This run uses the IHP SG13G2 PDK with a modified .lib file. The gates' delay, capacitance and power values were changed, so the results differ from those of the original IHP SG13G2. The other PDK files (.lef, .gds, wire RC) are unchanged.

File: src/rtl/date_pkg.sv
// Shared definitions for the calendar controller: field select codes,
// FSM state encoding, BCD constants and BCD arithmetic helpers.
package date_pkg;

    localparam logic [3:0] SEL_DAY   = 4'd4;
    localparam logic [3:0] SEL_MONTH = 4'd5;
    localparam logic [3:0] SEL_YEAR  = 4'd6;

    localparam logic [4:0]  MONTH_DEC = 5'h12;
    localparam logic [15:0] YEAR_MAX  = 16'h9999;

    typedef enum logic [1:0] {
        ST_IDLE,
        ST_UPDATE,
        ST_CLAMP
    } state_t;

    // Two-digit BCD day increment; callers never pass 39.
    function automatic logic [5:0] day_inc(input logic [5:0] d);
        return (d[3:0] == 4'd9) ? {d[5:4] + 2'd1, 4'd0} : {d[5:4], d[3:0] + 4'd1};
    endfunction

    // Two-digit BCD month increment; callers never pass 19.
    function automatic logic [4:0] month_inc(input logic [4:0] m);
        return (m[3:0] == 4'd9) ? 5'h10 : {m[4], m[3:0] + 4'd1};
    endfunction

    // Four-digit BCD year increment with ripple carry, 9999 wraps to 0000.
    function automatic logic [15:0] year_inc(input logic [15:0] y);
        logic [15:0] r;
        logic        c;
        r = y;
        c = 1'b1;
        if (y == YEAR_MAX) return 16'h0000;
        for (int i = 0; i < 4; i++) begin
            if (c) begin
                if (r[4*i +: 4] == 4'd9) begin
                    r[4*i +: 4] = 4'd0;
                end else begin
                    r[4*i +: 4] = r[4*i +: 4] + 4'd1;
                    c = 1'b0;
                end
            end
        end
        return r;
    endfunction

    // Divisibility by 4 of a two-digit BCD value, evaluated on the digits.
    function automatic logic bcd_div4(input logic [7:0] v);
        if (v[4]) return (v[3:0] == 4'd2) || (v[3:0] == 4'd6);
        else      return (v[3:0] == 4'd0) || (v[3:0] == 4'd4) || (v[3:0] == 4'd8);
    endfunction

    // Gregorian leap rule: centuries fall back to testing the high digits.
    function automatic logic is_leap(input logic [7:0] yl, input logic [7:0] yh);
        return (yl != 8'h00) ? bcd_div4(yl) : bcd_div4(yh);
    endfunction

endpackage

File: src/rtl/date_ctrl_if.sv
// Calendar controller signal bundle: control inputs from the clock top
// level and the BCD date outputs it displays.
interface date_ctrl_if;
    logic       day_carry;
    logic       adjust;
    logic [3:0] select;
    logic       add_n;
    logic [5:0] day;
    logic [4:0] month;
    logic [7:0] year_l;
    logic [7:0] year_h;
    logic       leap;
    logic       busy;

    modport master (
        output day_carry, adjust, select, add_n,
        input  day, month, year_l, year_h, leap, busy
    );

    modport slave (
        input  day_carry, adjust, select, add_n,
        output day, month, year_l, year_h, leap, busy
    );
endinterface

File: src/rtl/date_dim_lut.sv
// Days-in-month lookup: BCD month plus leap flag to BCD day count.
module date_dim_lut
    import date_pkg::*;
(
    input  logic [4:0] month,
    input  logic       leap,
    output logic [5:0] dim
);

    // Month length table; unknown month codes fall back to 31.
    always_comb begin
        // NOTE: dim gets a value before the case so no path can leave it unassigned and infer a latch.
        dim = 6'h31;
        case (month)
            5'h02:                      dim = leap ? 6'h29 : 6'h28;
            5'h04, 5'h06, 5'h09, 5'h11: dim = 6'h30;
            default:                    dim = 6'h31;
        endcase
    end

endmodule

File: src/rtl/date_ctrl.sv
// Calendar controller: advances the BCD date on day rollover in run mode
// and increments the selected field on debounced key presses in adjust mode.
module date_ctrl
    import date_pkg::*;
#(
    parameter int unsigned DEBOUNCE_CYC = 500000,
    parameter logic [5:0]  RST_DAY      = 6'h01,
    parameter logic [4:0]  RST_MONTH    = 5'h01,
    parameter logic [15:0] RST_YEAR     = 16'h2000
) (
    input  logic        clk,
    input  logic        clr,
    date_ctrl_if.slave  bus
);

    localparam int               CNT_W    = $clog2(DEBOUNCE_CYC);
    localparam logic [CNT_W-1:0] CNT_LAST = CNT_W'(DEBOUNCE_CYC - 1);
    localparam logic [CNT_W-1:0] CNT_PREV = CNT_W'(DEBOUNCE_CYC - 2);

    logic [1:0]       sync;
    logic [CNT_W-1:0] cnt;
    logic             press;

    state_t      state;
    logic        carry_pend;
    logic        op_adj;
    logic [3:0]  op_sel;
    logic [5:0]  day_q;
    logic [4:0]  month_q;
    logic [15:0] year_q;

    logic        leap;
    logic [5:0]  dim;
    logic        sel_valid;
    logic        carry_set;

    assign leap      = is_leap(year_q[7:0], year_q[15:8]);
    assign sel_valid = (bus.select == SEL_DAY) || (bus.select == SEL_MONTH) ||
                       (bus.select == SEL_YEAR);
    assign carry_set = bus.day_carry && !bus.adjust;

    date_dim_lut u_dim (
        .month (month_q),
        .leap  (leap),
        .dim   (dim)
    );

    // Key path: two-flop synchronizer, then a saturating stable-low counter
    // that emits one press pulse as it reaches its last count.
    always_ff @(posedge clk) begin
        // NOTE: sequential state uses non-blocking assignments so every flop samples pre-edge values.
        if (!clr) begin
            sync  <= 2'b11;
            cnt   <= '0;
            press <= 1'b0;
        end else begin
            sync  <= {sync[0], bus.add_n};
            press <= 1'b0;
            if (sync[1]) begin
                cnt <= '0;
            end else if (cnt != CNT_LAST) begin
                cnt   <= cnt + 1'b1;
                press <= (cnt == CNT_PREV);
            end
        end
    end

    // Date sequencer: IDLE picks up a press or pending carry, UPDATE applies
    // the advance or field increment, CLAMP trims the day to the month length.
    always_ff @(posedge clk) begin
        if (!clr) begin
            state      <= ST_IDLE;
            carry_pend <= 1'b0;
            op_adj     <= 1'b0;
            op_sel     <= 4'd0;
            day_q      <= RST_DAY;
            month_q    <= RST_MONTH;
            year_q     <= RST_YEAR;
        end else begin
            if (carry_set) carry_pend <= 1'b1;
            unique case (state)
                ST_IDLE: begin
                    if (press && bus.adjust && sel_valid) begin
                        state  <= ST_UPDATE;
                        op_adj <= 1'b1;
                        op_sel <= bus.select;
                    end else if (carry_pend) begin
                        state  <= ST_UPDATE;
                        op_adj <= 1'b0;
                    end
                end
                ST_UPDATE: begin
                    if (op_adj) begin
                        state <= ST_CLAMP;
                        case (op_sel)
                            SEL_DAY:   day_q   <= (day_q >= dim) ? 6'h01 : day_inc(day_q);
                            SEL_MONTH: month_q <= (month_q >= MONTH_DEC) ? 5'h01 : month_inc(month_q);
                            SEL_YEAR:  year_q  <= year_inc(year_q);
                            default:   ;
                        endcase
                    end else begin
                        state <= ST_IDLE;
                        // A carry arriving in this very cycle stays pending.
                        carry_pend <= carry_set;
                        if (day_q < dim) begin
                            day_q <= day_inc(day_q);
                        end else begin
                            day_q <= 6'h01;
                            if (month_q < MONTH_DEC) begin
                                month_q <= month_inc(month_q);
                            end else begin
                                month_q <= 5'h01;
                                year_q  <= year_inc(year_q);
                            end
                        end
                    end
                end
                ST_CLAMP: begin
                    state <= ST_IDLE;
                    if (day_q > dim) day_q <= dim;
                end
                default: state <= ST_IDLE;
            endcase
        end
    end

    assign bus.day    = day_q;
    assign bus.month  = month_q;
    assign bus.year_l = year_q[7:0];
    assign bus.year_h = year_q[15:8];
    assign bus.leap   = leap;
    assign bus.busy   = (state != ST_IDLE);

endmodule

File: src/flat_wrapper.sv
// flat-port wrapper written by rule: the top's interface ports become plain ports
module date_ctrl_flat import date_pkg::*;
#(
    parameter int unsigned DEBOUNCE_CYC = 500000,
    parameter logic [5:0]  RST_DAY      = 6'h01,
    parameter logic [4:0]  RST_MONTH    = 5'h01,
    parameter logic [15:0] RST_YEAR     = 16'h2000
)
  (clk, clr, bus_day_carry, bus_adjust, bus_select, bus_add_n, bus_day, bus_month, bus_year_l, bus_year_h, bus_leap, bus_busy);
  date_ctrl_if bus_i ();
  input  logic clk;
  input  logic clr;
  input wire logic [$bits(bus_i.day_carry)-1:0] bus_day_carry;
  input wire logic [$bits(bus_i.adjust)-1:0] bus_adjust;
  input wire logic [$bits(bus_i.select)-1:0] bus_select;
  input wire logic [$bits(bus_i.add_n)-1:0] bus_add_n;
  output wire logic [$bits(bus_i.day)-1:0] bus_day;
  output wire logic [$bits(bus_i.month)-1:0] bus_month;
  output wire logic [$bits(bus_i.year_l)-1:0] bus_year_l;
  output wire logic [$bits(bus_i.year_h)-1:0] bus_year_h;
  output wire logic [$bits(bus_i.leap)-1:0] bus_leap;
  output wire logic [$bits(bus_i.busy)-1:0] bus_busy;
  assign bus_i.day_carry = bus_day_carry;
  assign bus_i.adjust = bus_adjust;
  assign bus_i.select = bus_select;
  assign bus_i.add_n = bus_add_n;
  assign bus_day = bus_i.day;
  assign bus_month = bus_i.month;
  assign bus_year_l = bus_i.year_l;
  assign bus_year_h = bus_i.year_h;
  assign bus_leap = bus_i.leap;
  assign bus_busy = bus_i.busy;
  date_ctrl #(.DEBOUNCE_CYC(DEBOUNCE_CYC), .RST_DAY(RST_DAY), .RST_MONTH(RST_MONTH), .RST_YEAR(RST_YEAR)) u_core (.clk(clk), .clr(clr), .bus(bus_i));
endmodule
File: config.mk
export PLATFORM = ihp-sg13g2
export DESIGN_NAME = date_ctrl_flat
export DESIGN_NICKNAME = d
export VERILOG_FILES = /design/src/rtl/date_pkg.sv /design/src/rtl/date_ctrl_if.sv /design/src/rtl/date_dim_lut.sv /design/src/rtl/date_ctrl.sv /design/src/flat_wrapper.sv
export SDC_FILE = /design/constraint.sdc
export NUM_CORES = 1
export LEC_CHECK = 0
export BUFFER_PORTS_ARGS = -buffer_cell sg13g2_buf_4
export CAP_MARGIN = 20
export CORE_MARGIN = 20
export CORE_UTILIZATION = 59
export CTS_CLUSTER_DIAMETER = 50
export CTS_CLUSTER_SIZE = 7
export DETAILED_ROUTE_END_ITERATION = 7
export GPL_ROUTABILITY_DRIVEN = 0
export LIB_FILES = /design/modified/sg13g2_stdcell_typ_1p20V_25C.lib
export MAX_ROUTING_LAYER = Metal4
export PLACE_DENSITY = 0.82
export SLEW_MARGIN = 20
export SYNTH_ARGS = -nofsm -noshare
export SYNTH_HDL_FRONTEND = slang
export SYNTH_SLANG_ARGS = --single-unit
File: constraint.sdc
create_clock -name clk -period 2.81 [get_ports clk]
set_clock_uncertainty 0.2 [all_clocks]
set_input_delay 0.281 -clock clk [delete_from_list [all_inputs] [get_ports clk]]
set_output_delay 0.281 -clock clk [all_outputs]
set_load 0.1 [all_outputs]
File: ihp-sg13g2_excerpts/config.mk
# Excerpt of ihp-sg13g2/config.mk
# A value set with ?= is a default, which the design's own settings replace.
export DONT_USE_CELLS += \
sg13g2_lgcp_1 \
sg13g2_sighold \
sg13g2_slgcp_1 \
sg13g2_dfrbp_2
export MIN_ROUTING_LAYER    ?= Metal2
export MAX_ROUTING_LAYER    ?= Metal5
File: ihp-sg13g2_excerpts/tech.lef
# Excerpt of ihp-sg13g2/lef/sg13g2_tech.lef
LAYER Metal2
  TYPE ROUTING ;
  DIRECTION VERTICAL ;
  PITCH 0.48 ;
  WIDTH 0.20 ;
END Metal2
LAYER Metal3
  TYPE ROUTING ;
  DIRECTION HORIZONTAL ;
  PITCH 0.42 ;
  WIDTH 0.20 ;
END Metal3
LAYER Metal4
  TYPE ROUTING ;
  DIRECTION VERTICAL ;
  PITCH 0.48 ;
  WIDTH 0.20 ;
END Metal4
LAYER Metal5
  TYPE ROUTING ;
  DIRECTION HORIZONTAL ;
  PITCH 0.42 ;
  WIDTH 0.20 ;
END Metal5
# Excerpt of ihp-sg13g2/lef/sg13g2_stdcell.lef
SITE CoreSite
  CLASS CORE ;
  SIZE 0.48 BY 3.78 ;
END CoreSite
File: ihp-sg13g2_excerpts/setRC.tcl
# Excerpt of ihp-sg13g2/setRC.tcl
# kohm/um and pF/um, for estimates until the routed wires are extracted.
set_layer_rc -layer Metal2 -resistance 2.53519E-03 -capacitance 1.69121E-04
set_layer_rc -layer Metal3 -resistance 1.54329E-03 -capacitance 1.82832E-04
set_layer_rc -layer Metal4 -resistance 6.31424E-04 -capacitance 1.66454E-04
set_layer_rc -layer Metal5 -resistance 6.84051E-04 -capacitance 8.57431E-05
set_wire_rc -signal -resistance 2.07259E-03 -capacitance 1.73072E-04
set_wire_rc -clock -resistance 2.48603E-03 -capacitance 1.44812E-04
File: ihp-sg13g2_excerpts/modified/cells.lib
/* modified .lib: these are not the original PDK's values */
/* An excerpt, not the whole library; the values are the modified ones that the flow read. Cells:
   for some kinds of gate, the type with the most total area after synthesis of run 1. It also
   covers part of the worst setup path after synthesis of run 1. Some of that path's arcs have their
   delay table, with only the index points near the path's slews and loads. Of an arc's conditions,
   only those that set its delay on the path are kept. The other tables are samples, cut to their
   first index points. Other cells, attributes and tables are omitted. */
/* /design/modified/sg13g2_stdcell_typ_1p20V_25C.lib (modified) */
library (sg13g2_stdcell_typ_1p20V_25C) {
  delay_model : table_lookup;
  capacitive_load_unit (1,pf);
  leakage_power_unit : "1pW";
  time_unit : "1ns";
  voltage_unit : "1V";
  nom_voltage : 1.2;
  power_lut_template (POWER_7x7ds1) {
    variable_1 : input_transition_time;
    variable_2 : total_output_net_capacitance;
  }
  lu_table_template (TIMING_DELAY_7x7ds1) {
    variable_1 : input_net_transition;
    variable_2 : total_output_net_capacitance;
  }
  power_lut_template (passive_POWER_7x1ds1) {
    variable_1 : input_transition_time;
  }
  cell (sg13g2_a21oi_1) {
    area : 9.072;
    cell_leakage_power : 60.6728;
    pin (Y) {
      direction : "output";
      function : "!((A1*A2)+B1)";
      max_capacitance : 0.3;
      timing () {
        related_pin : "B1";
        timing_sense : negative_unate;
        timing_type : combinational;
        when : "(A1 * !A2)";
        cell_rise (TIMING_DELAY_7x7ds1) {
          index_1 ("0.0966, 0.174");
          index_2 ("0.0648, 0.108, 0.18");
          values ( \
            "0.694169, 1.0769, 1.71351", \
            "0.746966, 1.13001, 1.76802" \
          );
        }
      }
      internal_power () {
        related_pin : "B1";
        rise_power (POWER_7x7ds1) {
          index_1 ("0.0186, 0.0966");
          index_2 ("0.001, 0.0234");
          values ( \
            "0.00108034, 0.00129589", \
            "0.00105171, 0.001176" \
          );
        }
      }
    }
    pin (A1) {
      direction : "input";
      capacitance : 0.00229058;
      rise_capacitance : 0.0022693;
      fall_capacitance : 0.00231186;
    }
    pin (A2) {
      direction : "input";
      capacitance : 0.00231761;
      rise_capacitance : 0.00235282;
      fall_capacitance : 0.0022824;
    }
    pin (B1) {
      direction : "input";
      capacitance : 0.0021875;
      rise_capacitance : 0.00224109;
      fall_capacitance : 0.00213392;
    }
  }
  cell (sg13g2_and3_1) {
    area : 12.7008;
    cell_leakage_power : 65.9979;
    pin (X) {
      direction : "output";
      function : "(A*B*C)";
      max_capacitance : 0.3;
      timing () {
        related_pin : "A";
        timing_sense : positive_unate;
        timing_type : combinational;
        cell_rise (TIMING_DELAY_7x7ds1) {
          index_1 ("0.0186, 0.0966, 0.174");
          index_2 ("0.001, 0.0234");
          values ( \
            "0.0925974, 0.170473", \
            "0.125351, 0.203753", \
            "0.149194, 0.229177" \
          );
        }
      }
    }
    pin (A) {
      direction : "input";
      capacitance : 0.00253572;
      rise_capacitance : 0.0025286;
      fall_capacitance : 0.00254283;
    }
    pin (B) {
      direction : "input";
      capacitance : 0.00251441;
      rise_capacitance : 0.00255653;
      fall_capacitance : 0.00247229;
    }
    pin (C) {
      direction : "input";
      capacitance : 0.00252248;
      rise_capacitance : 0.00257661;
      fall_capacitance : 0.00246835;
    }
  }
  cell (sg13g2_buf_1) {
    area : 7.2576;
    cell_leakage_power : 48.5395;
    pin (X) {
      direction : "output";
      function : "A";
      max_capacitance : 0.3;
    }
    pin (A) {
      direction : "input";
      capacitance : 0.00185598;
      rise_capacitance : 0.00188004;
      fall_capacitance : 0.00183192;
    }
  }
  cell (sg13g2_buf_2) {
    area : 9.072;
    pin (X) {
      direction : "output";
      function : "A";
      max_capacitance : 0.6;
      timing () {
        related_pin : "A";
        timing_sense : positive_unate;
        timing_type : combinational;
        cell_rise (TIMING_DELAY_7x7ds1) {
          index_1 ("0.3294, 0.6408, 1.263");
          index_2 ("0.001, 0.0468");
          values ( \
            "0.232244, 0.34917", \
            "0.305424, 0.437378", \
            "0.404457, 0.560062" \
          );
        }
      }
    }
    pin (A) {
      direction : "input";
      capacitance : 0.00214779;
      rise_capacitance : 0.00218366;
      fall_capacitance : 0.00211193;
    }
  }
  cell (sg13g2_dfrbpq_1) {
    area : 48.9888;
    cell_leakage_power : 275.679;
    pin (Q) {
      direction : "output";
      function : "IQ";
      max_capacitance : 0.3;
      timing () {
        related_pin : "CLK";
        timing_sense : non_unate;
        timing_type : rising_edge;
        cell_rise (TIMING_DELAY_7x7ds1) {
          index_1 ("0.0186, 0.0966");
          index_2 ("0.039, 0.0648, 0.108");
          values ( \
            "0.286062, 0.363681, 0.492787", \
            "0.327385, 0.404618, 0.533808" \
          );
        }
      }
    }
    pin (CLK) {
      direction : "input";
      capacitance : 0.00196647;
      rise_capacitance : 0.00210824;
      fall_capacitance : 0.00180108;
      internal_power () {
        rise_power (passive_POWER_7x1ds1) {
          index_1 ("0.0186, 0.0966, 0.174");
          values ( \
            "0.00629668, 0.00607648, 0.00609153" \
          );
        }
      }
    }
    pin (D) {
      direction : "input";
      capacitance : 0.00100793;
      rise_capacitance : 0.00100077;
      fall_capacitance : 0.0010151;
    }
    pin (RESET_B) {
      direction : "input";
      capacitance : 0.00361153;
      rise_capacitance : 0.00361858;
      fall_capacitance : 0.00360565;
    }
    ff (IQ,IQN) {
      clear : "RESET_B'";
      clocked_on : "CLK";
      next_state : "D";
    }
  }
  cell (sg13g2_inv_1) {
    area : 5.4432;
    cell_leakage_power : 47.8824;
    pin (Y) {
      direction : "output";
      function : "!(A)";
      max_capacitance : 0.3;
      timing () {
        related_pin : "A";
        timing_sense : negative_unate;
        timing_type : combinational;
        cell_rise (TIMING_DELAY_7x7ds1) {
          index_1 ("0.0186, 0.0966");
          index_2 ("0.001, 0.0234");
          values ( \
            "0.0259115, 0.10697", \
            "0.0501901, 0.160498" \
          );
        }
      }
    }
    pin (A) {
      direction : "input";
      capacitance : 0.00200722;
      rise_capacitance : 0.00204344;
      fall_capacitance : 0.001971;
    }
  }
  cell (sg13g2_mux2_1) {
    area : 18.144;
    cell_leakage_power : 226.632;
    pin (X) {
      direction : "output";
      function : "(!S*A0)+(S*A1)";
      max_capacitance : 0.3;
      timing () {
        related_pin : "A0";
        timing_sense : positive_unate;
        timing_type : combinational;
        cell_rise (TIMING_DELAY_7x7ds1) {
          index_1 ("0.0186, 0.0966");
          index_2 ("0.001, 0.0234, 0.039");
          values ( \
            "0.144638, 0.273928, 0.355195", \
            "0.209655, 0.339554, 0.420998" \
          );
        }
      }
    }
    pin (A0) {
      direction : "input";
      capacitance : 0.0020298;
      rise_capacitance : 0.0020608;
      fall_capacitance : 0.0019988;
    }
    pin (A1) {
      direction : "input";
      capacitance : 0.00210577;
      rise_capacitance : 0.00213664;
      fall_capacitance : 0.00207489;
    }
    pin (S) {
      direction : "input";
      capacitance : 0.00368673;
      rise_capacitance : 0.00372051;
      fall_capacitance : 0.00365294;
    }
  }
  cell (sg13g2_nand2_1) {
    area : 7.2576;
    cell_leakage_power : 38.9979;
    pin (Y) {
      direction : "output";
      function : "!(A*B)";
      max_capacitance : 0.3;
      timing () {
        related_pin : "A";
        timing_sense : negative_unate;
        timing_type : combinational;
        cell_rise (TIMING_DELAY_7x7ds1) {
          index_1 ("0.0186, 0.0966");
          index_2 ("0.001, 0.0234");
          values ( \
            "0.0258985, 0.0990207", \
            "0.0498244, 0.147645" \
          );
        }
      }
    }
    pin (A) {
      direction : "input";
      capacitance : 0.00268391;
      rise_capacitance : 0.00272271;
      fall_capacitance : 0.00264512;
    }
    pin (B) {
      direction : "input";
      capacitance : 0.00276965;
      rise_capacitance : 0.00287931;
      fall_capacitance : 0.00265999;
    }
  }
  cell (sg13g2_nor2_1) {
    area : 7.2576;
    cell_leakage_power : 40.6325;
    pin (Y) {
      direction : "output";
      function : "!(A+B)";
      max_capacitance : 0.3;
      timing () {
        related_pin : "A";
        timing_sense : negative_unate;
        timing_type : combinational;
        cell_rise (TIMING_DELAY_7x7ds1) {
          index_1 ("0.0186, 0.0966");
          index_2 ("0.001, 0.0234");
          values ( \
            "0.049079, 0.202313", \
            "0.0767644, 0.238727" \
          );
        }
      }
      internal_power () {
        related_pin : "B";
        rise_power (POWER_7x7ds1) {
          index_1 ("0.0186, 0.0966, 0.174");
          index_2 ("0.001, 0.0234, 0.039");
          values ( \
            "0.00156733, 0.00186049, 0.00186224", \
            "0.0015088, 0.00168276, 0.00170768", \
            "0.00161692, 0.00166724, 0.0016806" \
          );
        }
      }
    }
    pin (A) {
      direction : "input";
      capacitance : 0.00297987;
      rise_capacitance : 0.00295194;
      fall_capacitance : 0.0030078;
    }
    pin (B) {
      direction : "input";
      capacitance : 0.00286068;
      rise_capacitance : 0.00293291;
      fall_capacitance : 0.00278843;
    }
  }
  cell (sg13g2_o21ai_1) {
    area : 9.072;
    cell_leakage_power : 102.578;
    pin (Y) {
      direction : "output";
      function : "!((A1+A2)*B1)";
      max_capacitance : 0.3;
      timing () {
        related_pin : "A2";
        timing_sense : negative_unate;
        timing_type : combinational;
        cell_fall (TIMING_DELAY_7x7ds1) {
          index_1 ("0.0966, 0.174, 0.3294");
          index_2 ("0.001, 0.0234");
          values ( \
            "0.108864, 0.293609", \
            "0.130972, 0.343914", \
            "0.157125, 0.424924" \
          );
        }
      }
    }
    pin (A1) {
      direction : "input";
      capacitance : 0.00333783;
      rise_capacitance : 0.00342954;
      fall_capacitance : 0.00324613;
    }
    pin (A2) {
      direction : "input";
      capacitance : 0.00330719;
      rise_capacitance : 0.00349226;
      fall_capacitance : 0.00312212;
    }
    pin (B1) {
      direction : "input";
      capacitance : 0.00317753;
      rise_capacitance : 0.00326662;
      fall_capacitance : 0.00308844;
    }
  }
  cell (sg13g2_or3_1) {
    area : 12.7008;
    cell_leakage_power : 82.9076;
    pin (X) {
      direction : "output";
      function : "(A+B+C)";
      max_capacitance : 0.3;
      timing () {
        related_pin : "A";
        timing_sense : positive_unate;
        timing_type : combinational;
        cell_rise (TIMING_DELAY_7x7ds1) {
          index_1 ("0.0186, 0.0966, 0.174");
          index_2 ("0.001, 0.0234");
          values ( \
            "0.071012, 0.145417", \
            "0.115986, 0.190825", \
            "0.146563, 0.222603" \
          );
        }
      }
    }
    pin (A) {
      direction : "input";
      capacitance : 0.00256829;
      rise_capacitance : 0.00257876;
      fall_capacitance : 0.00255782;
    }
    pin (B) {
      direction : "input";
      capacitance : 0.00250235;
      rise_capacitance : 0.00253874;
      fall_capacitance : 0.00246597;
    }
    pin (C) {
      direction : "input";
      capacitance : 0.00237905;
      rise_capacitance : 0.0024744;
      fall_capacitance : 0.00228371;
    }
  }
  cell (sg13g2_tiehi) {
    area : 7.2576;
    cell_leakage_power : 26.1297;
    pin (L_HI) {
      direction : "output";
      function : "1";
    }
  }
  cell (sg13g2_xnor2_1) {
    area : 14.5152;
    cell_leakage_power : 81.8021;
    pin (Y) {
      direction : "output";
      function : "!(A^B)";
      max_capacitance : 0.3;
      timing () {
        related_pin : "A";
        timing_sense : positive_unate;
        timing_type : combinational;
        when : "B";
        cell_rise (TIMING_DELAY_7x7ds1) {
          index_1 ("0.0966, 0.174");
          index_2 ("0.001, 0.0234");
          values ( \
            "0.181843, 0.302528", \
            "0.218934, 0.341563" \
          );
        }
      }
    }
    pin (A) {
      direction : "input";
      capacitance : 0.00455365;
      rise_capacitance : 0.00458053;
      fall_capacitance : 0.00452677;
    }
    pin (B) {
      direction : "input";
      capacitance : 0.00412153;
      rise_capacitance : 0.00413878;
      fall_capacitance : 0.00410428;
    }
  }
}
Results with the modified .lib:
== Yosys cells after proc, flatten, opt, wreduce, memory -nomap -nowiden ==
Index checks and enable logic that the tools add are counted.

* Word-level logic and storage cells: 195
* Register bits after elaboration: 57
* Output and inout port bits: 29

* Reductions and logical operators: 33
* Equal/unequal tests: 40
* Bitwise logic cells: 2
* Multiplexer cells: 94
* $add $sub $neg: 8
* $lt $le $gt $ge: 5

{| class="wikitable"
|+ Operator list
! operator !! number
|-
| 16-bit two-way mux || 7
|-
| 1-bit two-way mux || 59
|-
| 4-bit by 3-bit equality test with 1-bit output (second input constant) || 10
|-
| 4-bit two-way mux || 10
|-
| 6-bit two-way mux || 6
|-
| 4-bit equality test (second input constant) || 8
|-
| 5-bit two-way mux || 6
|-
| 4-bit by 1-bit adder with 4-bit output (second input constant) || 6
|-
| 6-bit one-hot mux with 2 select lines || 2
|-
| 19-bit by 1-bit adder with 19-bit output (second input constant) || 1
|-
| 19-bit equality test (second input constant) || 1
|-
| 19-bit inequality test (second input constant) || 1
|-
| 6-bit AND reduction || 3
|-
| 16-bit equality test (second input constant) || 1
|-
| 3-bit inequality test (second input constant) || 4
|-
| 5-bit by 3-bit equality test with 1-bit output (second input constant) || 2
|-
| 3-bit nonzero test || 3
|-
| 4-bit by 2-bit equality test with 1-bit output (second input constant) || 2
|-
| 4-bit logical NOT || 2
|-
| 1-bit logical OR || 8
|-
| 8-bit nonzero test || 1
|-
| 6-bit greater-or-equal comparator || 1
|-
| 6-bit > comparator || 1
|-
| 6-bit < comparator || 1
|-
| other kinds (24) || 36
|}

== Logic depth before layout (Yosys ltp) ==
Gate-level depths: netlist of run 1.

* Depth after elaboration: 37
* Gate-level depth with buffers: 9

== Hierarchy ==
Synthesis of run 1 repeated with hierarchy kept, for this count alone.

* Cell total of the unflattened synthesis: 396
* Area, all modules: 6039.8 um^2

{| class="wikitable"
|+ By module, submodules not included
! module !! area an instance (um^2) !! times used !! cells each
|-
| date_ctrl || 5905.6 || 1 || 381
|-
| date_dim_lut || 134.2 || 1 || 15
|}

== Worst setup path before layout of run 1 ==
OpenSTA, ideal clock, no wires.

* Path type: register to register
* Start point: register u_core.year_q[1]
* End point: register u_core.day_q[1], in the netlist u_core.bus.day[1]
* Path slack: -0.688 ns
* Data required time: 2.455 ns
* Data arrival time: 3.142 ns
* Cell stages (with the launch flop): 9
* Library setup time: 0.155 ns
* Period minus slack after synthesis: 3.498 ns
* Cell sequence: dfrbpq_1 -> buf_2 -> xnor2_1 -> a21oi_1 -> a21oi_1 -> o21ai_1 -> a21oi_1 -> o21ai_1 -> o21ai_1

* Longest elaborated chain between the ends: 12
* Elaborated cells on any way between the ends: 23
* Classes of those cells: order compare: 3; eq/ne: 5; mux: 9; reduce/logical: 6

{| class="wikitable"
|+ Ends and longest elaborated chain
! what !! RTL line !! RTL
|-
| from (decl) || date_ctrl.sv:30 || <nowiki>logic [15:0] year_q;</nowiki>
|-
| from (signal assigned) || date_ctrl.sv:98 || <nowiki>SEL_YEAR: year_q <= year_inc(year_q);</nowiki>
|-
| from (signal assigned) || date_ctrl.sv:113 || <nowiki>year_q <= year_inc(year_q);</nowiki>
|-
| 4-bit by 3-bit equality test with 1-bit output / 4-bit logical NOT (equally long branches) || date_pkg.sv:51 || <nowiki>else return (v[3:0] == 4'd0) || (v[3:0] == 4'd4) || (v[3:0] == 4'd8);</nowiki>
|-
| 1-bit logical OR (2 in series) || date_pkg.sv:51 ||
|-
| 1-bit two-way mux || date_pkg.sv:50 || <nowiki>if (v[4]) return (v[3:0] == 4'd2) || (v[3:0] == 4'd6);</nowiki>
|-
| 1-bit two-way mux * || date_pkg.sv:56 || <nowiki>return (yl != 8'h00) ? bcd_div4(yl) : bcd_div4(yh);</nowiki>
|-
| net bus_leap || flat_wrapper.sv:21 || <nowiki>output wire logic [$bits(bus_i.leap)-1:0] bus_leap;</nowiki>
|-
| 1-bit two-way mux * || date_dim_lut.sv:15 || <nowiki>5'h02: dim = leap ? 6'h29 : 6'h28;</nowiki>
|-
| 6-bit one-hot mux with 2 select lines * || date_dim_lut.sv:14 || <nowiki>case (month)</nowiki>
|-
| 6-bit greater-or-equal comparator || date_ctrl.sv:96 || <nowiki>SEL_DAY: day_q <= (day_q >= dim) ? 6'h01 : day_inc(day_q);</nowiki>
|-
| 6-bit two-way mux || date_ctrl.sv:96 ||
|-
| 6-bit two-way mux || date_ctrl.sv:95 || <nowiki>case (op_sel)</nowiki>
|-
| 6-bit two-way mux || date_ctrl.sv:93 || <nowiki>if (op_adj) begin</nowiki>
|-
| 6-bit one-hot mux with 2 select lines || date_ctrl.sv:81 || <nowiki>unique case (state)</nowiki>
|-
| to (signal assigned) || date_ctrl.sv:96 ||
|-
| to (signal assigned) || date_ctrl.sv:106 || <nowiki>day_q <= day_inc(day_q);</nowiki>
|-
| to (signal assigned) || date_ctrl.sv:120 || <nowiki>if (day_q > dim) day_q <= dim;</nowiki>
|-
| to (decl) || date_ctrl.sv:28 || <nowiki>logic [5:0] day_q;</nowiki>
|}

The timed path passes the listed nets; every way through them passes the cells marked *. The select of a mux whose other input is x is not followed.
A chain may end at the register's enable or synchronous reset.

== Final worst setup path of run 1 ==
* Start point: register u_core.month_q[2], in the netlist u_core.bus.month[2]
* End point: register u_core.year_q[15]

* Longest elaborated chain between the ends: 6
* Elaborated cells on any way between the ends: 12
* Classes of those cells: order compare: 2; eq/ne: 7; mux: 1; reduce/logical: 2

{| class="wikitable"
|+ Ends and longest elaborated chain
! what !! RTL line !! RTL
|-
| from (decl) || date_ctrl.sv:29 || <nowiki>logic [4:0] month_q;</nowiki>
|-
| from (signal assigned) || date_ctrl.sv:97 || <nowiki>SEL_MONTH: month_q <= (month_q >= MONTH_DEC) ? 5'h01 : month_inc(month_q);</nowiki>
|-
| from (signal assigned) || date_ctrl.sv:110 || <nowiki>month_q <= month_inc(month_q);</nowiki>
|-
| 5-bit by 3-bit equality test with 1-bit output, or another cell as far along || date_dim_lut.sv:14 ||
|-
| 4-bit OR reduction || date_dim_lut.sv:14 ||
|-
| 6-bit one-hot mux with 2 select lines || date_dim_lut.sv:14 ||
|-
| 6-bit < comparator || date_ctrl.sv:105 || <nowiki>if (day_q < dim) begin</nowiki>
|-
| 2-bit by 1-bit inequality test with 1-bit output (no line) || - ||
|-
| 6-bit AND reduction (no line) * || - ||
|}

Mark *: on every way between the ends. The rest lies on a longest branch, timed or not.

== The excerpt's cells in the synthesized netlist of run 1 ==
{| class="wikitable"
|+ Instances and area
! library cell !! number !! area of all instances (um^2)
|-
| dfrbpq_1 || 57 || 2792.4
|-
| a21oi_1 || 33 || 299.4
|-
| nor2_1 || 35 || 254.0
|-
| nand2_1 || 33 || 239.5
|-
| xnor2_1 || 14 || 203.2
|-
| mux2_1 || 10 || 181.4
|-
| o21ai_1 || 20 || 181.4
|-
| and3_1 || 10 || 127.0
|-
| inv_1 || 22 || 119.8
|-
| or3_1 || 7 || 88.9
|-
| buf_1 || 8 || 58.1
|-
| buf_2 || 6 || 54.4
|-
| tiehi || 1 || 7.3
|-
| other types (23) || 140 || 1571.0
|-
| all cells || 396 || 6177.8
|}

== Slew, load and delay along the worst setup path after synthesis of run 1 ==
OpenSTA, ideal clock, no wires.

* Path type: register to register
* Clock arrival at the launching flip-flop: 0.0000 ns

{| class="wikitable"
|+ Arc by arc
! library cell !! timing arc !! edges !! slew at the input (ns) !! load capacitance (pF) !! cell delay (ns) !! arrival at the output (ns)
|-
| dfrbpq_1 || CLK -> Q || rise -> rise || 0.0000 || 0.1022 || 0.4656 || 0.4656
|-
| buf_2 || A -> X || rise -> rise || 0.4524 || 0.0262 || 0.3287 || 0.7943
|-
| xnor2_1 || A -> Y || rise -> rise || 0.1158 || 0.0023 || 0.1979 || 0.9922
|-
| a21oi_1 || A1 -> Y || rise -> fall || 0.2146 || 0.0048 || 0.1779 || 1.1701
|-
| a21oi_1 || B1 -> Y || fall -> rise || 0.1238 || 0.1034 || 1.0550 || 2.2252
|-
| o21ai_1 || A1 -> Y || rise -> fall || 1.3230 || 0.0073 || 0.4262 || 2.6513
|-
| a21oi_1 || A1 -> Y || fall -> rise || 0.3622 || 0.0035 || 0.1946 || 2.8459
|-
| o21ai_1 || A2 -> Y || rise -> fall || 0.1339 || 0.0031 || 0.1383 || 2.9842
|-
| o21ai_1 || A2 -> Y || fall -> rise || 0.1073 || 0.0010 || 0.1579 || 3.1422
|}

* Data arrival time: 3.1422 ns
* Data required time: 2.4546 ns
* Path slack: -0.6875 ns

Results with the modified .lib:
==> results.md, run 1 <==
* Outcome: complete, but fails checks
* Violated checks: max-fanout violations
* Required @ worst endpoint at 2.97 ns
* Finish-stage setup viols at 0
* Leftover overflow at the end of global routing at 0
* Worst setup SP type: register
* Max-cap check violation count at 0
* Gate count of the mapped netlist at 396
* Wl on Metal2 at 6990 um
* Number of core rows at 26
* Worst slew slack as a fraction of its limit at 75.4%
* TritonCTS clock tree: done
* Floorplan die width at 142 um
* Min-delay src: bus_select[2]
* Number of detailed-routing iterations run before antenna repair at 4
* Final number of max-transition violations at 0
* Number of antenna cells inserted at 0
* Library cells used by synthesis at 36
* Worst hold slack after final layout at 0.0403 ns
* Root buffer selected by CTS: buf_4
* Global-route wire length before repair at 18800 um
* Number of antenna violations at the first check in global routing at 0
* Hold Vio Cnt, Final at 0
* Effective utilization at floorplan at 61.8%
* Achievable frequency at 399 MHz
* Post-CTS resize count at 0
* Total wirelength of the detailed-routed design at 11700 um
* Via count of the first global-routing pass at 2996
* Worst Hold End: u_core.op_sel[2]
* Peak supply drop at 2910 uV
* Area enclosed by the die boundary at 0.0203 mm2
* Least-Margin Pin Slew at 0.616 ns
* WL Metal4 at 588 um
* Main synth FF type: dfrbpq_1
* Hold Crit Class: in -> reg
* Number of buffers inserted during clock tree synthesis at 17
* Via total after detailed routing at 3126
* Reg2Reg Capture Point: u_core.year_q[15]
* Deepest clock path buffer count at 2
* Die Span Y at 142 um
* Crit path cell chain: buf_1 > inv_1 > nor2_1 > a22oi_1 > and4_1 > nor4_2 > buf_1 > and4_1 > o21ai_1
* Biggest fanout along the worst timing path at 7
* Period utilisation layout at 89.1%
* Final routed DRC violation total at 0
* Vias per Instance at 5.90
* Top-level port count at 38
* Share of post-route cells with drive strength above 1 at 14.0%
* Total standard cell area after synthesis at 0.00618 mm2
* Sequential element share of the synthesized area at 45.2%
* Worst path max stage delay at 0.45 ns
* Area grow syn2layout at 25.0%
* Number of levels in the clock H-tree at 4
* Total core area at 0.0100 mm2
* Clock sink total at 57
* Antenna viol nets, final at 0
* Later-pin clock latency in the skew report at 0.49 ns
* Synthesized area divided by synthesized cell count at 15.6 um2
* Flop-to-flop setup slack at 0.31 ns
* Data arrival time of the worst path at 2.67 ns
* Number of warnings issued by yosys at 1
* Minimum clock period at 2.50 ns
* Unrepaired setup endpoints after global routing: false
* Critical path class: reg -> reg
* Detailed-placement wirelength estimate at 8660 um
* Length of routed Metal3 wiring at 4100 um
* Pins over their fanout limit at 1
* Power density cells at 182 mW/mm2
* Depth of the worst register-to-register path at 9
* # Post-CTS Setup Buffers at 0
* Number of tap cells added at floorplan at 0
* Count of input and output buffers at 37
* Cell leakage power at 0.0910 uW
* All-layer global routing usage at 11.6%
* Max stage delay cell, worst path: nor4_2
* Sort of element at the end of the critical path: register
* Hold_buf cts at 9
* Worst hold path stage count at 4
* Nets@finish at 527
* Final-layout setup total negative slack at 0 ns
* Launch instance of the worst register-to-register path: u_core.bus.month[2]
* Final routed wire length divided by cell count at 22.0 um
* Starting DRC count in detailed routing at 302
* Register clock-pin slew on the reported worst setup and hold paths at 0.05 ns
* Highest metal layer with signal wires: Metal4
* Synthesis-stage register bit count at 57
* Pin count of the biggest net entering global routing at 17
==> critical path: cells and delay by family, from the launching register on <==
family	cells	cell delay (ns)
and+or+nand+nor	4	0.97
buffers and inverters	3	0.63
AOI/OAI and AO/OA	2	0.31
DFF	1	0.27
==> cells by family (layout without fill, tap and decap cells) <==
group                  Yosys count  in the layout  synth area share [%]
AND/OR/NAND/NOR                196            196                  30.2
buffers and inverters           40            118                  5.20
flip-flops                      57             57                  45.2
multiplexers                    10             10                  2.94
XOR/XNOR                        22             22                  5.17
other                            1             57                 0.117
AO/OA/AOI/OAI                   70             70                  11.2
==> Yosys cell counts, types with 8 or more instances <==
cell      count  share of area (%)
o21ai_1      20                2.9
nand2_1      33                3.9
and2_1       11                1.6
nor4_1       10                1.8
nor2b_1      11                1.6
nor3_1       15                2.2
nand2b_1     14                2.1
mux2_1       10                2.9
xnor2_1      14                3.3
buf_1         8               0.94
and3_1       10                2.1
nor2_1       35                4.1
nand3_1      13                1.9
xor2_1        8                1.9
inv_1        22                1.9
nand4_1      13                2.3
a21oi_1      33                4.8
dfrbpq_1     57                 45
==> worst max-delay path by stage <==
stage | start | to | slack (ns) | depth (start not counted)
after floorplan | u_core.year_q[4] | u_core.bus.day[1] | 0.02 | 7
after global placement | u_core.bus.month[4] | u_core.year_q[15] | 0.46 | 8
after detailed placement | u_core.bus.month[2] | u_core.year_q[15] | 0.39 | 9
after CTS | u_core.bus.month[2] | u_core.year_q[15] | 0.35 | 9
after global routing | u_core.bus.month[2] | u_core.year_q[15] | 0.13 | 9
final | u_core.bus.month[2] | u_core.year_q[15] | 0.31 | 9
==> layout by cell type, fill, tap and decap left out, drive strengths merged <==
cell	Yosys	routed
or2	6	6
mux2	10	10
a21oi	34	34
nand4	13	13
nand3b	4	4
dfrbpq	57	57
nand3	13	13
or4	2	2
buf	18	87
nor2b	11	11
o21ai	20	20
tiehi	1	57
inv	22	22
and4	5	5
nand2b	14	14
and3	10	10
or3	7	7
a221oi	1	1
and2	12	12
nor3	17	17
a22oi	7	7
nand2	34	34
nor2	35	35
dlygate4sd3	0	9
a21o	8	8
xor2	8	8
nor4	13	13
xnor2	14	14
==> final cells by class <==
class	count	area (um2)
clock buffer	31	506
fill	430	2280
tie	57	414
inverter	22	120
multi-input combinational	298	3060
timing repair buffer	65	824
sequential	57	2800
==> flip-flops by register name, indices dropped and copies added (netlist names) <==
signal,flops
u_core.cnt,19
u_core.year_q,16
u_core.bus.day,6
u_core.bus.month,5
u_core.op_sel,4
u_core.state,2
u_core.sync,2
u_core.carry_pend,1
u_core.op_adj,1
u_core.press,1
==> per-layer routing <==
| metal | up-vias | track usage, % |
|---|---|---|
| Metal1 | 1617 | - |
| Metal2 | 1404 | 24.5 |
| Metal3 | 105 | 10.5 |
| Metal4 | 0 | 0.117 |
| Metal5 | - | - |
==> through the flow <==
stage          cells  power (uW)  instance area (um2)  util [%]  setup slack [ns]
2_1_floorplan    452         705                 6590         -            0.0171
3_3_place_gp     490         720                 7070      70.7             0.457
3_5_place_dp     490         722                 7070      70.7             0.390
4_1_cts          530        1410                 7720      77.2             0.353
5_1_grt          530        1460                 7720      77.2             0.129
6_report         530        1400                 7720      77.2             0.305
==> where the power goes <==
part / internal (uW) / switching (uW)
clock: 473 / 207
sequential: 624 / 7.08
combinational: 28.1 / 63.3
total: 1120 / 277
Note: power is estimated with default switching activity, not from simulation.
==> inputs of run 2 (changes only) <==
- HOLD_SLACK_MARGIN: unset -> 0.1
Results with the modified .lib:
==> results.md, run 2 (same netlist as run 1, synthesis figures left out) <==
* Via total after detailed routing at 3116 (-0.32%)
* Most common library cell in the layout ignoring fill and taps: tiehi
* Required @ worst endpoint at 2.97 ns (about the same)
* Placement-stage cell area at 0.00707 mm2 (unchanged)
* Final routed wire length divided by cell count at 21.9 um (-0.80%)
* Finish-stage setup viols at 0 (unchanged)
* Total core area at 0.0100 mm2 (unchanged)
* DP Cell Count at 490 (unchanged)
* Antenna viol nets, final at 0 (unchanged)
* Period utilisation layout at 88.5% (-0.68 points)
* Final routed DRC violation total at 0 (unchanged)
* Floorplan die width at 142 um (unchanged)
* Number of detailed-routing iterations run before antenna repair at 4 (unchanged)
* Worst slew slack as a fraction of its limit at 74.9% (-0.53 points)
* Number of buffers inserted during clock tree synthesis at 17 (unchanged)
* Max reg flops at 19 (unchanged)
* Final-layout setup total negative slack at 0 ns (unchanged)
* Area enclosed by the die boundary at 0.0203 mm2 (unchanged)
* Starting DRC count in detailed routing at 317 (+5.0%)
* Pin count of the biggest net entering global routing at 17 (unchanged)
* Total net switching power at 275 uW (-0.70%)
* All-layer global routing usage at 11.5% (-0.049 points)
* Outcome: complete, but fails checks
* Max-cap check violation count at 0 (unchanged)
* Hold Crit Class: reg -> reg
* Sort of element at the end of the critical path: register
* Relative contribution of sequential cells to total power at 45.1% (about the same)
* Switching part of the total at 19.7% (-0.11 points)
* Power density cells at 181 mW/mm2 (-0.15%)
* Internal Pwr Total at 1120 uW (about the same)
* Pins over their fanout limit at 1 (unchanged)
* Via count of the first global-routing pass at 3003 (+0.23%)
* Data arrival time of the worst path at 2.65 ns (-0.02 ns)
* Area grow syn2layout at 25.0% (unchanged)
* Least-Margin Pin Slew at 0.629 ns (+0.0132 ns)
* Leftover overflow at the end of global routing at 0 (unchanged)
* Number of core rows at 26 (unchanged)
* TritonCTS clock tree: done
* Clock sink total at 57 (unchanged)
* Register with the highest flop count: u_core.cnt
* Violated checks: max-fanout violations
* Share of post-route cells with drive strength above 1 at 14.0% (unchanged)
* Number of levels in the clock H-tree at 4 (unchanged)
* Later-pin clock latency in the skew report at 0.49 ns (about the same)
* Effective utilization at floorplan at 61.8% (unchanged)
* Nets@finish at 527 (unchanged)
* Number of antenna cells inserted at 0 (unchanged)
* Biggest fanout along the worst timing path at 7 (unchanged)
* Count of input and output buffers at 37 (unchanged)
* Total wirelength of the detailed-routed design at 11600 um (-0.80%)
* Global-route wire length before repair at 18800 um (-0.27%)
* Peak supply drop at 2930 uV (+0.73%)
* Number of standard cells in the layout, taps in and fillers out at 530 (unchanged)
* Worst setup SP type: register
* Non-Filler Cell Area, Final at 0.00772 mm2 (unchanged)
* Unrepaired setup endpoints after global routing: false
* Combinational fraction of design power at 6.5% (about the same)
* Deepest clock path buffer count at 2 (unchanged)
* Critical path class: reg -> reg
* Clock power frac at 48.4% (about the same)
* Final number of max-transition violations at 0 (unchanged)
* Top-level port count at 38 (unchanged)
* Cell leakage power at 0.0905 uW (-0.59%)
* Die Span Y at 142 um (unchanged)
* Top library cells by usage in the layout, fill and taps aside: 57 x tiehi, 55 x dfrbpq_1, 38 x buf_4, 35 x nor2_1, 33 x nand2_1
* Vias per Instance at 5.88 (-0.32%)
* Hold Vio Cnt, Final at 0 (unchanged)
* Achievable frequency at 402 MHz (+0.77%)
* Number of tap cells added at floorplan at 0 (unchanged)
* Detailed-placement wirelength estimate at 8660 um (unchanged)
* Number of antenna violations at the first check in global routing at 0 (unchanged)
* Minimum clock period at 2.49 ns (-0.0190 ns)
* Post-CTS resize count at 0 (unchanged)
* Register clock-pin slew on the reported worst setup and hold paths at 0.05 ns (about the same)
* Root buffer selected by CTS: buf_4
[run 2: cell counts in the layout (fill, tap and decap cells not counted)]
Identical to the previous run, type by type.
[run 2: worst max-delay path, stage by stage (launching register included)]
cell	delay, ns
dfrbpq_1	0.27
buf_1	0.23
inv_1	0.10
nor2_1	0.11
a22oi_1	0.21
and4_1	0.23
nor4_2	0.43
buf_1	0.30
and4_1	0.18
o21ai_1	0.10
[run 2: worst paths after layout]
path | from | end | slack, ns | cells past startpoint
worst min register to register | u_core.op_sel[3] | u_core.op_sel[3] | 0.10 | 1
worst min-delay path | u_core.op_sel[3] | u_core.op_sel[3] | 0.10 | 1
worst max-delay path | u_core.bus.month[2] | u_core.year_q[15] | 0.32 | 9
worst max register to register | u_core.bus.month[2] | u_core.year_q[15] | 0.32 | 9
[run 2: area by class of cell]
class,instances,area [um2]
tie,57,414
sequential,57,2800
timing repair buffer,65,824
clock buffer,31,506
multi-input combinational,298,3060
fill,435,2280
inverter,22,120
[run 2: per-layer routing]
metal	up-vias	share of wire [%]	wire [um]	global-route usage [%]
Metal5	-	0	0	-
Metal4	0	5.7	657	0.304
Metal3	96	35	4060	10.6
Metal2	1400	59	6860	24.0
Metal1	1620	-	-	-
[run 2: power groups by stage]
stage | combinational (uW) | sequential [uW] | clock [uW]
after CTS | 88.7 | 630 | 696
after floorplan | 46.8 | 658 | 0
after global placement | 79.8 | 640 | 0
after detailed placement | 81.7 | 640 | 0
after global routing | 99.7 | 631 | 733
final | 91.2 | 631 | 678
[run 2: repair_timing]
| action | CTS | global route |
|---|---|---|
| endpoints found under the hold margin | 15 | 0 |
| hold buffers | 9 | 0 |
| setup buffers | 0 | 0 |
[run 2: metrics by stage]
| step | hold WS (ns) | worst slack (ns) | util (%) | total power (uW) |
|---|---|---|---|---|
| detailed placement | 0.0836 | 0.390 | 70.7 | 722 |
| floorplan | 0.0728 | 0.0171 | - | 705 |
| global route | 0.126 | 0.130 | 77.2 | 1460 |
| global placement | 0.0813 | 0.457 | 70.7 | 720 |
| finish | 0.103 | 0.324 | 77.2 | 1400 |
| CTS | 0.105 | 0.353 | 77.2 | 1410 |
==> inputs of run 3 (changes only) <==
- CTS_BUF_LIST: unset -> sg13g2_buf_8 sg13g2_buf_16
Results with the modified .lib:
==> results.md, run 3 (same netlist as run 1, synthesis figures left out) <==
* Pins over their fanout limit at 1 (unchanged)
* Sort of element at the end of the critical path: register
* Final-layout setup total negative slack at 0 ns (unchanged)
* Peak supply drop at 2320 uV (-21%)
* All-layer global routing usage at 12.1% (+0.58 points)
* Finish-stage setup viols at 0 (unchanged)
* Register with the highest flop count: u_core.cnt
* Area grow syn2layout at 30.2%
* Count of input and output buffers at 37 (unchanged)
* Power density cells at 224 mW/mm2 (+24%)
* Antenna viol nets, final at 0 (unchanged)
* Worst setup SP type: register
* Most common library cell in the layout ignoring fill and taps: tiehi
* Leftover overflow at the end of global routing at 0 (unchanged)
* Detailed-placement wirelength estimate at 8660 um (unchanged)
* Number of antenna violations at the first check in global routing at 0 (unchanged)
* Unrepaired setup endpoints after global routing: false
* Cell leakage power at 0.0885 uW (-2.2%)
* Max-cap check violation count at 0 (unchanged)
* Total net switching power at 340 uW (+23%)
* Outcome: complete, but fails checks
* Global-route wire length before repair at 19500 um (+3.7%)
* Nets@finish at 527 (unchanged)
* Clock sink total at 57 (unchanged)
* TritonCTS clock tree: done
* Internal Pwr Total at 1460 uW (+30%)
* Clock power frac at 59.8% (+11 points)
* Hold Crit Class: reg -> reg
* Number of levels in the clock H-tree at 4 (unchanged)
* Max reg flops at 19 (unchanged)
* Number of tap cells added at floorplan at 0 (unchanged)
* Length of routed Metal3 wiring at 4240 um (+4.4%)
* Required @ worst endpoint at 2.89 ns (-0.08 ns)
* Core occupancy in the finished layout at 80.4% (+3.2 points)
* Biggest fanout along the worst timing path at 7 (unchanged)
* Achievable frequency at 394 MHz (-1.9%)
* Worst slew slack as a fraction of its limit at 75.7% (+0.75 points)
* Total core area at 0.0100 mm2 (unchanged)
* Final routed wire length divided by cell count at 23.5 um (+7.7%)
* Minimum clock period at 2.54 ns (+0.0493 ns)
* Number of core rows at 26 (unchanged)
* Final number of max-transition violations at 0 (unchanged)
* WL Metal4 at 640 um (-2.6%)
* Number of detailed-routing iterations run before antenna repair at 4 (unchanged)
* Deepest clock path buffer count at 2 (unchanged)
* Least-Margin Pin Slew at 0.610 ns (-0.0189 ns)
* Violated checks: max-fanout violations
* Later-pin clock latency in the skew report at 0.43 ns (-0.06 ns)
* Combinational fraction of design power at 5.1% (-1.4 points)
* Share of post-route cells with drive strength above 1 at 12.6% (-1.3 points)
* Vias per Instance at 6.03 (+2.6%)
* Final routed DRC violation total at 0 (unchanged)
* Effective utilization at floorplan at 61.8% (unchanged)
* Data arrival time of the worst path at 2.62 ns (-0.03 ns)
* Number of antenna cells inserted at 0 (unchanged)
* Switching part of the total at 18.8% (-0.82 points)
* Register clock-pin slew on the reported worst setup and hold paths at 0.04 ns (about the same)
* Top-level port count at 38 (unchanged)
* Total wirelength of the detailed-routed design at 12500 um (+7.7%)
* Period utilisation layout at 90.2% (+1.8 points)
* Floorplan die width at 142 um (unchanged)
* Area enclosed by the die boundary at 0.0203 mm2 (unchanged)
* Critical path class: reg -> reg
* Via count of the first global-routing pass at 3053 (+1.7%)
* Via total after detailed routing at 3197 (+2.6%)
* Top library cells by usage in the layout, fill and taps aside: 57 x tiehi, 55 x dfrbpq_1, 37 x buf_4, 36 x inv_1, 35 x nor2_1
* Die Span Y at 142 um (unchanged)
* Wl on Metal2 at 7590 um (+11%)
* Starting DRC count in detailed routing at 364 (+15%)
* Number of buffers inserted during clock tree synthesis at 17 (unchanged)
* # Post-CTS Setup Buffers at 0 (unchanged)
* Root buffer selected by CTS: buf_8
* Relative contribution of sequential cells to total power at 35.1% (-10 points)
* Hold Vio Cnt, Final at 0 (unchanged)
* Pin count of the biggest net entering global routing at 17 (unchanged)
## run 3: changes by cell type in the layout (fill, tap and decap cells not counted), sizes merged
cell	previous run	this run
buf	87	73
inv	22	36
## run 3: per-stage QoR
| stage | hold WS, ns | instances | total power [uW] | instance area, um2 | setup slack [ns] |
|---|---|---|---|---|---|
| global placement | 0.0813 | 490 | 720 | 7070 | 0.457 |
| global route | 0.122 | 530 | 1870 | 8040 | 0.0947 |
| detailed placement | 0.0836 | 490 | 722 | 7070 | 0.390 |
| CTS | 0.110 | 530 | 1810 | 8040 | 0.312 |
| finish | 0.109 | 530 | 1800 | 8040 | 0.275 |
| floorplan | 0.0728 | 452 | 705 | 6590 | 0.0171 |
## run 3: worst max-delay path, cell delays in order, from the launching register on
cell,delay [ns]
dfrbpq_1,0.26
buf_1,0.23
inv_1,0.10
nor2_1,0.11
a22oi_1,0.21
and4_1,0.23
nor4_2,0.44
nand2_1,0.23
mux2_1,0.37
## run 3: layout make-up
cell class | count | area, um2
Timing Repair Buffer | 65 | 824
Fill cell | 385 | 1960
Inverter | 22 | 120
Clock buffer | 17 | 749
Tie cell | 57 | 414
Sequential cell | 57 | 2800
Clock inverter | 14 | 76.2
Multi-Input combinational cell | 298 | 3060
## run 3: repair_timing
item / in CTS / in global routing
gates resized for setup: 0 / 0
hold endpoints to repair: 11 / 0
hold buffers: 9 / 0
## run 3: worst paths after layout
kind | startpoint | to | slack, ns | cells past startpoint
max | u_core.bus.month[2] | u_core.year_q[12] | 0.27 | 8
min | u_core.op_sel[3] | u_core.op_sel[3] | 0.11 | 1
max reg2reg | u_core.bus.month[2] | u_core.year_q[12] | 0.27 | 8
min reg2reg | u_core.op_sel[3] | u_core.op_sel[3] | 0.11 | 1
## run 3: power groups by stage
stage / Sequential, uW / Clock [uW] / Combinational [uW]
2_1_floorplan: 658 / 0 / 46.8
3_3_place_gp: 640 / 0 / 79.8
3_5_place_dp: 640 / 0 / 81.7
4_1_cts: 632 / 1090 / 88.8
5_1_grt: 633 / 1130 / 101
6_report: 632 / 1080 / 92.7
## run 3: per-layer routing
metal / global-route usage [%] / part of all wire (%) / up-vias
Metal1: - / - / 1616
Metal2: 25.5 / 61 / 1450
Metal3: 10.8 / 34 / 131
Metal4: 0.491 / 5.1 / 0
Metal5: - / 0 / -
